--- src/rtl/csr_access_unit.sv ---
// ============================================================================
// Module   : csr_access_unit
// Purpose  : Sequences CSR read-modify-write instructions (CSRRW/S/C and
//            immediate forms) against a registered-read CSR storage port.
//            Optional macro CSR_RO_CHECK_EN traps writes to read-only CSRs.
// Revision : 1.0 - initial release
// ============================================================================
`default_nettype none

module csr_access_unit (
    input  logic        clk,
    input  logic        reset,
    input  logic        req_valid,
    output logic        req_ready,
    input  logic [2:0]  req_funct3,
    input  logic [11:0] req_addr,
    input  logic [31:0] req_rs1_val,
    input  logic        req_rs1_zero,
    input  logic [4:0]  req_zimm,
    output logic        resp_valid,
    input  logic        resp_ready,
    output logic [31:0] resp_rdata,
    output logic        resp_illegal,
    output logic [11:0] csr_rdaddr,
    input  logic [31:0] csr_rdval,
    output logic        csr_write,
    output logic [11:0] csr_wraddr,
    output logic [31:0] csr_wrval
);

    typedef enum logic [1:0] {
        ST_IDLE   = 2'd0,
        ST_READ   = 2'd1,
        ST_MODIFY = 2'd2,
        ST_RESP   = 2'd3
    } state_t;

    state_t      r_state;
    state_t      w_nextState;

    logic [1:0]  r_op;
    logic [11:0] r_addr;
    logic [31:0] r_src;
    logic        r_srcZero;
    logic [31:0] r_rdata;
    logic        r_illegal;

    logic        w_accept;
    logic        w_funct3Illegal;
    logic        w_writeEn;
    logic        w_roViolation;
    logic        w_doWrite;
    logic [31:0] w_newVal;

    assign w_accept        = req_valid && (r_state == ST_IDLE);
    assign w_funct3Illegal = (req_funct3[1:0] == 2'b00);

    // Set/clear with a zero source is a pure read; plain writes always write.
    assign w_writeEn = (r_op == 2'b01) || !r_srcZero;

`ifdef CSR_RO_CHECK_EN
    assign w_roViolation = w_writeEn && (r_addr[11:10] == 2'b11);
`else
    assign w_roViolation = 1'b0;
`endif

    assign w_doWrite = (r_state == ST_MODIFY) && w_writeEn && !w_roViolation;

    always_comb begin
        w_newVal = csr_rdval;
        case (r_op)
            2'b01:   w_newVal = r_src;
            2'b10:   w_newVal = csr_rdval | r_src;
            2'b11:   w_newVal = csr_rdval & ~r_src;
            default: w_newVal = csr_rdval;
        endcase
    end

    always_comb begin
        w_nextState = r_state;
        req_ready   = 1'b0;
        resp_valid  = 1'b0;
        case (r_state)
            ST_IDLE: begin
                req_ready = 1'b1;
                if (w_accept) begin
                    w_nextState = w_funct3Illegal ? ST_RESP : ST_READ;
                end
            end
            ST_READ:   w_nextState = ST_MODIFY;
            ST_MODIFY: w_nextState = ST_RESP;
            ST_RESP: begin
                resp_valid = 1'b1;
                if (resp_ready) begin
                    w_nextState = ST_IDLE;
                end
            end
            default:   w_nextState = ST_IDLE;
        endcase
    end

    always_ff @(posedge clk or posedge reset) begin
        if (reset) begin
            r_state <= ST_IDLE;
        end else begin
            r_state <= w_nextState;
        end
    end

    always_ff @(posedge clk or posedge reset) begin
        if (reset) begin
            r_op      <= 2'b00;
            r_addr    <= 12'h000;
            r_src     <= 32'h0;
            r_srcZero <= 1'b0;
            r_rdata   <= 32'h0;
            r_illegal <= 1'b0;
        end else begin
            if (w_accept) begin
                r_op      <= req_funct3[1:0];
                r_addr    <= req_addr;
                r_src     <= req_funct3[2] ? {27'b0, req_zimm} : req_rs1_val;
                r_srcZero <= req_funct3[2] ? (req_zimm == 5'd0) : req_rs1_zero;
                r_rdata   <= 32'h0;
                r_illegal <= w_funct3Illegal;
            end else if (r_state == ST_MODIFY) begin
                r_rdata   <= csr_rdval;
                r_illegal <= w_roViolation;
            end
        end
    end

    assign resp_rdata   = r_rdata;
    assign resp_illegal = r_illegal;
    assign csr_rdaddr   = r_addr;
    assign csr_write    = w_doWrite;
    assign csr_wraddr   = w_doWrite ? r_addr : 12'h000;
    assign csr_wrval    = w_doWrite ? w_newVal : 32'h0;

endmodule

`default_nettype wire

--- config.mk ---
export PLATFORM = ihp-sg13g2
export DESIGN_NAME = csr_access_unit
export DESIGN_NICKNAME = d
export VERILOG_FILES = /design/src/rtl/csr_access_unit.sv
export SDC_FILE = /design/constraint.sdc
export NUM_CORES = 1
export LEC_CHECK = 0
export ABC_AREA = 1
export BUFFER_PORTS_ARGS = -buffer_cell sg13g2_buf_1
export CAP_MARGIN = 20
export CORE_AREA = 25 25 124 175
export CTS_BUF_LIST = sg13g2_buf_4
export CTS_CLUSTER_DIAMETER = 30
export DETAILED_ROUTE_END_ITERATION = 8
export DIE_AREA = 0 0 149 200
export PLACE_DENSITY = 0.92
export SETUP_SLACK_MARGIN = 0.3
export SLEW_MARGIN = 15
export SYNTH_ARGS = -nofsm -noshare
export SYNTH_HDL_FRONTEND = slang
export SYNTH_SLANG_ARGS = --single-unit
--- constraint.sdc ---
create_clock -name clk -period 2.4 [get_ports clk]
set_input_delay 0 -clock clk [delete_from_list [all_inputs] [get_ports clk]]
set_output_delay 0 -clock clk [all_outputs]
set_load 0.01 [all_outputs]
# Yosys cells after proc, flatten, opt, wreduce, memory -nomap -nowiden
# Index checks and enable logic that the tools add are counted.
# W data, S select, Z words.
# op_classes
add_sub_neg	0
n_mul	0
div	0
order_cmp	0
eq_ne	8
n_shift	0
mux	15
bitwise	3
n_reduce_logical	9
# op_table
op	n
$mux W32	4
$pmux W32 S3	1
$and A32 B32 Y32	1
$not A32 Y32	1
$or A32 B32 Y32	1
$mux W12	1
$eq A2 B2 Y1 const B	4
$pmux W2 S4	1
$mux W2	3
$logic_not A5 Y1	1
$mux W1	5
$eq A2 B1 Y1 const B	2
$logic_not A2 Y1	2
$ne A2 B2 Y1 const B	2
$logic_and A1 B1 Y1	2
$reduce_and A2 Y1	1
$reduce_bool A2 Y1	1
$logic_not A1 Y1	1
$logic_or A1 B1 Y1	1
# totals
reg_bits	82
latch_bits	0
mem_bits_rw	0
mem_bits_ro	0
in_bits	89
output_inout_bits	92
word_cells	42
memories	0

# Logic depth before layout (Yosys ltp)
# Gate-level depths: netlist (run 1).
# depth
word_depth	4
depth_mapped	8
mapped_depth_nobuf	5

# Worst setup path after synthesis (run 1)
# No wires, ideal clock.
# synth_path
kind	register to register
from	register r_state[1]
to	register r_rdata[10], in the netlist resp_rdata[10]
setup_time_ns	0.117
arrival_time_ns	0.699
required_ns	2.283
setup_slack_ns	1.584
path_stages_with_launch	9
n_path_buf	3
period_less_slack_ns	0.816
path_cell_list	dfrbpq_1 -> inv_1 -> nor2_1 -> buf_2 -> nor2_1 -> buf_2 -> buf_4 -> nand2_1 -> nand2_1
# synth_between
elab_chain_len	3
word_cells_on_any_way	5
cone_classes	1 x eq/ne; 1 x mux; 3 x reduce/logical
# synth_lines
item	line_no	text
from (decl)	38	state_t r_state;
from (signal assigned)	106	r_state <= w_nextState;
$logic_not A2 Y1	55	assign w_accept = req_valid && (r_state == ST_IDLE);
$logic_and A1 B1 Y1	55	
$mux W32 or $reduce_bool A2 Y1 (tied branches)	--	
to (signal assigned)	127	r_rdata <= csr_rdval;
to (decl)	45	logic [31:0] r_rdata;
# Several ways; a longest one is shown, not always the timed one.
# A chain may end at the register's enable or synchronous reset.

# Worst setup path after layout (run 1)
# layout_path
from	register r_op[1]
to	output port csr_wrval[25]
# layout_between
elab_chain_len	4
word_cells_on_any_way	7
cone_classes	3 x eq/ne; 2 x mux; 2 x reduce/logical
# layout_lines
item	line_no	text
from (decl)	41	logic [1:0] r_op;
from (signal assigned)	120	r_op <= req_funct3[1:0];
branches (longest 3 deep; another with $pmux W32 S3)	--	
$mux W32 (*)	138	assign csr_wrval = w_doWrite ? w_newVal : 32'h0;
to (decl)	28	output logic [31:0] csr_wrval
# Mark *: on every way between the ends.

==> results of run 1 <==
[per-stage QoR]
stage,cells,utilization,power [mW],setup WS [ns]
2_1_floorplan,531,-,4.25,0.771
3_3_place_gp,732,0.637,4.80,1.04
3_5_place_dp,732,0.637,4.90,0.948
4_1_cts,851,0.758,5.60,0.669
5_1_grt,851,0.758,5.99,0.481
6_report,851,0.758,5.66,0.664
[how the worst max path moves through the flow]
stage                     cells after the start        from             end  slack (ns)
after floorplan                               1       reset   csr_rdaddr[0]        0.77
after global placement                        8  r_state[0]  csr_rdaddr[11]        1.04
after detailed placement                      8  r_state[0]  csr_rdaddr[11]        0.95
after CTS                                     9     r_op[1]   csr_wrval[23]        0.67
after global routing                          9     r_op[1]    csr_wrval[0]        0.48
final                                         9     r_op[1]   csr_wrval[25]        0.66
[cell families after synthesis]
kind of cell	count (synthesis)	share of synthesized area
AO/OA/AOI/OAI	85	0.118
XOR/XNOR	1	0.00184
buffers and inverters	60	0.0665
flip-flops	82	0.508
AND/OR/NAND/NOR	303	0.305
[worst max-delay path: cells and delay by family (launching register included)]
| family | cells | cell delay, ns |
|---|---|---|
| simple gates | 3 | 0.23 |
| compound gates | 1 | 0.07 |
| buf+inv | 5 | 0.94 |
| flops | 1 | 0.21 |
[power by group]
part	switching, mW	total (mW)	internal, mW
registers	0.269	2.92	2.65
logic	1.38	2.14	0.764
clock network	0.321	0.597	0.276
[per-layer routing]
layer,vias to the layer above,part of all wire,track usage
Metal5,-,0.00024,0
Metal2,2272,0.53,0.317
Metal1,2378,-,-
Metal4,3,0.091,0.0135
Metal3,301,0.38,0.150
[layout make-up]
cell class	count	area [µm²]	area share
Sequential cell	82	4020	0.365
Multi-Input combinational cell	389	3360	0.306
Timing Repair Buffer	326	3160	0.288
Clock buffer	17	247	0.0224
Inverter	23	129	0.0117
Clock inverter	14	76.2	0.00693
[cells in the final DEF, fill, tap and decap left out, drive strengths merged, types with 5 or more instances in the layout]
cell type	count
nor2	14
nand2b	5
o21ai	47
inv	37
nand2	237
nor2b	12
dlygate4sd3	88
nand3	34
dfrbpq	82
buf	255
a21oi	37
[flip-flops by register name, indices dropped and copies added (netlist names)]
| register | flops |
|---|---|
| resp_illegal | 1 |
| r_op | 2 |
| r_src | 32 |
| r_srcZero | 1 |
| r_state | 2 |
| resp_rdata | 32 |
| csr_rdaddr | 12 |
==> impl_metrics.toml, run 1 <==
[timing]
finalCritPeriodShare = 0.723
drv_fanout = 1
rsz0062_at_grt = "false"
tightest_slew_ns = 0.321
maxSlewViolCount = 0
tns_ns = 0
slew_headroom = 0.872
finalSetupViolations = 0
period_minus_slack_ns = 1.74
fin_skew_ns = 0.00847
clock.fmax_mhz = 576
hold_slack_ns = 0.0277
hold_viol_final = 0

[worst_setup_path]
ff2ff_setup_slack_ns = 0.88
cp.required_ns = 2.40
crit_slowest_cell = "buf_1"
worstPathMaxFanout = 8
r2r-end = "csr_rdaddr[11]"
max_stage_delay_ns = 0.31
crit_type = "flip-flop to primary output"
crit_chain = "buf_1 -> inv_2 -> nand2_2 -> nand2_1 -> nand2_1 -> buf_1 -> buf_1 -> a21oi_2 -> buf_1"
worstSetupEndpointType = "primary output"
start_kind = "flip-flop"
r2r-start = "r_state[1]"
r2r_cells = 8
crit_top_cell = "buf_1"
crit_arrival_ns = 1.74

[logic_synthesis]
synth-seq-cells = 82
yosys_warnings = 1
yosys.cell_count.top_type = "nand2_1"
avgSynthCellArea_um2 = 14.9
synthTopCellsByCount = "nand2_1, dfrbpq_1, o21ai_1"
synth_cell_types = 19
ys_seq_area_frac = 0.508
yosysTopAreaCell = "dfrbpq_1"
synth_ff_type = "dfrbpq_1"
synthTopCellsByArea = "dfrbpq_1, nand2_1, a21oi_2"
syn_area_um2 = 7910
synthCells = 531
synth_nets = 620
yosys.area.top_type_share = 0.508

[drt]
route.metal4.wl_um = 2250
drt_iter0_drc = 574
routed-wl-metal3_um = 9310
ant_nets = 0
drcViolationCount = 0
wl_per_cell_um = 29.1
vias = 4954
routed_wl_um = 24800
vias_per_cell = 5.82
drtPass1Iterations = 5
metal2Wirelength_um = 13200

[global_routing]
track_usage = 0.115
grt_overflow_total = 0
grt_start_max_net_pins = 17
grt_pass1_wl_um = 36600
antenna_found_initial = 0
grt_pass1_vias = 4755

[clocking]
tritoncts = "built"
cts_setup_buffers = 0
clkTransAtPathRegs_ns = 0.04
cts_hold_buf = 88
clk_latency_ns = 0.30
cts-buffers-inserted = 17
clock-root-buffer = "buf_4"
ctsResizeCount = 0
htreeDepth = 4
max-clock-path-buffers = 2
cts_sinks = 82

[floorplanning]
start_util = 0.545
chipWidth_um = 149
die_height_um = 200
nWellTaps = 0
coreArea_um2 = 14500
fp-row-count = 39
fp.dieArea_um2 = 29800
ios = 181

[finish]
fillers = 581
area_growth_pct = 39.1
nets = 928
drive_gt1_frac = 0.0952
finalInstanceArea_um2 = 11000
antenna_cells = 0

[outcome]
status = "complete, but fails checks"
violations = "fanout limit"

[min_path]
hp-class = "primary input to async pin"

[power]
p_leak_nw = 310
power.density_nw_per_um2 = 514
ir_worst_vdd_mv = 6.34

[placed_design]
io_buffers = 180
dpl.hpwl_um = 17100
placed_cell_area_um2 = 9240
globalplace.congestion = 0.595

[job]
cap_violations = 0
No activity file was read; power rests on OpenSTA's default activity.
==> run 2: changes to the inputs <==
- CORE_AREA: 25 25 124 175 -> 25 25 132 188
- DIE_AREA: 0 0 149 200 -> 0 0 157 213
- PLACE_DENSITY: 0.92 -> 0.83
- clock period: 2.4 -> 1.45 ns (I/O delays scaled with it)
==> impl_metrics.toml, run 2 (synthesis gave the netlist of run 1 again) <==
[power]
p_leak_nw = 418
ir_worst_vdd_mv = 17.0
power.density_nw_per_um2 = 896
p_int_mw = 7.24
power.share.sequential = 0.450
p_comb_frac = 0.458
clkPwrFrac = 0.092
p_switching_mw = 3.54
netSwitchingFraction = 0.328

[min_path]
hp-class = "primary input to flip-flop"

[floorplanning]
coreArea_um2 = 16900
fp-row-count = 42
nWellTaps = 0
ios = 181
fp.dieArea_um2 = 33400
die_height_um = 213
start_util = 0.467
chipWidth_um = 157

[finish]
area_growth_pct = 52.2
final_common_cell = "nand2_1"
drive_gt1_frac = 0.213
antenna_cells = 0
nets = 965
post-route-util = 0.711
final_cell_mix = "nand2_1, buf_1, dlygate4sd3_1, dfrbpq_1, buf_2"

[worst_setup_path]
crit_chain = "inv_2 -> nand2_2 -> nand2_2 -> nand2_2 -> buf_8 -> buf_16 -> buf_16 -> a21oi_2 -> buf_8"
start_kind = "flip-flop"
crit_slowest_cell = "dfrbpq_2"
crit_arrival_ns = 1.19
max_stage_delay_ns = 0.22
worstSetupEndpointType = "primary output"
crit_type = "flip-flop to primary output"
cp_num_buf_inv = 5
worstPathMaxFanout = 6
crit_top_cell = "nand2_2"
cp.required_ns = 1.45
critPathTopFamily = "buffers and inverters"

[global_routing]
grt_pass1_wl_um = 37000
grt_overflow_total = 0
grt_start_max_net_pins = 17
track_usage = 0.102
antenna_found_initial = 0
grt_pass1_vias = 4873

[timing]
tns_ns = 0
period_minus_slack_ns = 1.19
finalCritPeriodShare = 0.820
slew_headroom = 0.907
finalSetupViolations = 0
clock.fmax_mhz = 841
maxSlewViolCount = 0
fin_skew_ns = 0.00422
post-route-worst-setup-slack_ns = 0.262
tightest_slew_ns = 0.233
hold_viol_final = 0
drv_fanout = 1
rsz0062_at_grt = "true"

[outcome]
status = "complete, but fails checks"
violations = "fanout limit"

[clocking]
clock-root-buffer = "buf_4"
tritoncts = "built"
clkTransAtPathRegs_ns = 0.05
cts-buffers-inserted = 17
max-clock-path-buffers = 2
cts_sinks = 82
htreeDepth = 4
clk_latency_ns = 0.29

[drt]
drt_iter0_drc = 290
drcViolationCount = 0
ant_nets = 0
vias = 5153
drtPass1Iterations = 5
vias_per_cell = 5.80
routed_wl_um = 25500
wl_per_cell_um = 28.7

[job]
cap_violations = 0

[placed_design]
globalplace.congestion = 0.594
io_buffers = 180
dpl.hpwl_um = 17800
pre_cts_ws_ns = 0.267
==> run 2: cell types whose count changed in the layout (fill, tap and decap cells not counted), sizes merged <==
cell,change
buf,+35
dlygate4sd3,+2
==> run 2: metrics by stage <==
step	total power, mW	instance area (µm²)	hold slack (ns)	std cells
floorplan	7.03	7910	0.0738	531
global placement	8.14	9380	0.160	742
detailed placement	8.31	9380	0.167	742
CTS	10.2	11700	0.00731	879
global route	11.4	12000	0.0208	888
finish	10.8	12000	0.0379	888
==> run 2: layout make-up <==
type                    count  area (µm²)
fillers                   732        4880
repair buffers            363        4130
flip-flops and latches     82        4020
multi-input cells         389        3420
clock buffers              17         247
inverters                  23         136
clock inverters            14        76.2
==> run 2: repair_timing <==
action	in CTS	in global routing
setup endpoints to repair	72	76
cloned	0	0
hold buffers	90	0
setup buffers	16	9
endpoints found under the hold margin	83	0
resized for setup	89	43
pin swaps	3	11
==> run 2: metal layers <==
metal	wire length, µm	vias up	share of wire	GRT usage
Metal4	1780	2	0.070	0.00572
Metal1	-	2457	-	-
Metal3	9860	302	0.39	0.137
Metal2	13800	2392	0.54	0.283
Metal5	2	-	0.000078	0
==> run 2: final timing paths <==
| kind | to | depth (start not counted) | slack, ns | from |
|---|---|---|---|---|
| worst max-delay path | csr_wrval[3] | 9 | 0.26 | r_op[1] |
| max in group asynchronous | resp_rdata[10] | 5 | 0.52 | reset |
| worst max register to register | resp_rdata[1] | 7 | 0.37 | r_state[1] |
| min in group asynchronous | csr_rdaddr[1] | 3 | 0.37 | reset |
| worst min register to register | resp_rdata[16] | 2 | 0.29 | resp_rdata[16] |
| worst min-delay path | r_src[8] | 4 | 0.04 | req_funct3[2] |
==> run 2: worst min-delay path, stage by stage <==
cell,delay (ns)
buf_1,0.11
inv_2,0.08
nand2_1,0.05
o21ai_1,0.05
==> run 2: power groups by stage <==
stage / Clock, mW / Sequential (mW) / Combinational [mW]
2_1_floorplan: 0 / 4.86 / 2.17
3_3_place_gp: 0 / 4.81 / 3.34
3_5_place_dp: 0 / 4.85 / 3.46
4_1_cts: 1.01 / 4.83 / 4.35
5_1_grt: 1.10 / 4.93 / 5.33
6_report: 0.990 / 4.85 / 4.94
==> run 3: changes to the inputs <==
- CORE_AREA: 25 25 132 188 -> 25 25 127 181
- DIE_AREA: 0 0 157 213 -> 0 0 152 206
- PLACE_DENSITY: 0.83 -> 0.86
- clock period: 1.45 -> 1.2 ns (I/O delays scaled with it)
==> impl_metrics.toml, run 3 (synthesis gave the netlist of run 1 again) <==
[drt]
wl_per_cell_um = 35.5
vias = 5821
routed-wl-metal3_um = 11800
drtPass1Iterations = 5
drt_iter0_drc = 617
ant_nets = 0
routed_wl_um = 32300
route.metal4.wl_um = 4680
drcViolationCount = 0
metal2Wirelength_um = 15800
vias_per_cell = 6.40

[power]
netSwitchingFraction = 0.343
p_comb_frac = 0.519
p_total_mw = 15.2
p_int_mw = 9.96
clkPwrFrac = 0.084
ir_worst_vdd_mv = 17.8
p_leak_nw = 286
power.share.sequential = 0.396
power.density_nw_per_um2 = 1120
p_switching_mw = 5.20

[placed_design]
dpl.hpwl_um = 17500
pre_cts_ws_ns = 0.0636
globalplace.congestion = 0.595
io_buffers = 180
dp.cells = 747

[outcome]
violations = "fanout limit, setup timing"
status = "complete, but fails checks"

[finish]
final_cell_mix = "buf_1, nand2_1, nand2_2, dlygate4sd3_1, dfrbpq_1"
drive_gt1_frac = 0.341
final_common_cell = "buf_1"
area_growth_pct = 70.6
finalNonFillerCells = 910
nets = 987
antenna_cells = 0

[timing]
drv_fanout = 1
finalSetupViolations = 5
period_minus_slack_ns = 1.24
fin_skew_ns = 0.00922
hold_viol_final = 0
maxSlewViolCount = 0
finalCritPeriodShare = 1.03
post-route-worst-setup-slack_ns = -0.0368
rsz0062_at_grt = "true"
tightest_slew_ns = 0.255
slew_headroom = 0.898
clock.fmax_mhz = 809

[global_routing]
track_usage = 0.119
antenna_found_initial = 0
grt_pass1_vias = 5261
grt_pass1_wl_um = 40700
grt_start_max_net_pins = 17
grt_overflow_total = 0

[worst_setup_path]
r2r-end = "r_op[1]"
r2r_cells = 13
ff2ff_setup_slack_ns = -0.04
worstPathMaxFanout = 5
start_kind = "flip-flop"
worstSetupEndpointType = "flip-flop"
cp.required_ns = 1.36
r2r-start = "r_op[1]"
crit_arrival_ns = 1.39
crit_type = "flip-flop to flip-flop"

[floorplanning]
start_util = 0.516
die_height_um = 206
nWellTaps = 0
fp.dieArea_um2 = 31300
coreArea_um2 = 15300
fp-row-count = 40
chipWidth_um = 152
ios = 181

[clocking]
clock-root-buffer = "buf_4"
clk_latency_ns = 0.30
htreeDepth = 4
cts_sinks = 82
max-clock-path-buffers = 2
tritoncts = "built"
cts-buffers-inserted = 17
clkTransAtPathRegs_ns = 0.05

[min_path]
hp-class = "primary input to flip-flop"
holdPathEnd = "r_srcZero"
whs_path_depth = 5
hold_start = "req_funct3[2]"

[job]
cap_violations = 0
## run 3: power groups by stage
stage	Sequential, mW	Clock (mW)	Combinational, mW
global placement	5.81	0	3.93
global route	6.08	1.37	8.31
CTS	5.84	1.22	5.95
floorplan	5.87	0	2.62
detailed placement	5.86	0	4.08
finish	6.01	1.28	7.87
## run 3: per-stage QoR
stage | util | instance area, µm² | setup TNS (ns) | hold slack, ns
final | 0.881 | 13500 | -0.0753 | 0.106
after global routing | 0.881 | 13500 | -1.63 | 0.0950
after CTS | 0.794 | 12200 | 0 | 0.0173
after detailed placement | 0.613 | 9390 | 0 | 0.168
after global placement | 0.613 | 9390 | 0 | 0.160
after floorplan | - | 7910 | 0 | 0.0738
## run 3: worst max-delay path by stage
stage	start	endpoint
finish	r_op[1]	r_op[1]
global route	r_op[1]	r_op[1]
CTS	r_op[1]	csr_wrval[27]
detailed placement	r_state[1]	resp_rdata[24]
global placement	r_state[1]	resp_rdata[27]
floorplan	r_state[1]	resp_rdata[10]
## run 3: metal layers
metal | GRT usage | vias to the layer above | part of all wire
Metal5 | 0 | - | 0.00062
Metal4 | 0.0221 | 6 | 0.14
Metal1 | - | 2510 | -
Metal2 | 0.329 | 2804 | 0.49
Metal3 | 0.150 | 501 | 0.37
## run 3: layout make-up
type | count | area (µm²)
clock buffers | 17 | 247
clock inverters | 14 | 76.2
fillers | 412 | 1830
inverters | 23 | 156
multi-input cells | 389 | 3740
flip-flops and latches | 82 | 4020
repair buffers | 385 | 5250
## run 3: critical path: stages (launching register included)
cell	delay, ns
dfrbpq_2	0.22
inv_2	0.05
buf_1	0.07
buf_1	0.06
buf_1	0.06
buf_1	0.06
buf_1	0.06
buf_1	0.06
buf_1	0.07
buf_1	0.06
buf_1	0.06
buf_1	0.07
buf_1	0.07
o21ai_1	0.12
## run 3: repair_timing
| item | in CTS | in global routing |
|---|---|---|
| hold endpoints to repair | 86 | 0 |
| cloned | 0 | 0 |
| hold buffers | 89 | 0 |
| setup buffers | 30 | 13 |
| gates resized for setup | 154 | 172 |
| pin swaps | 6 | 38 |
| endpoints found under the setup margin | 111 | 126 |
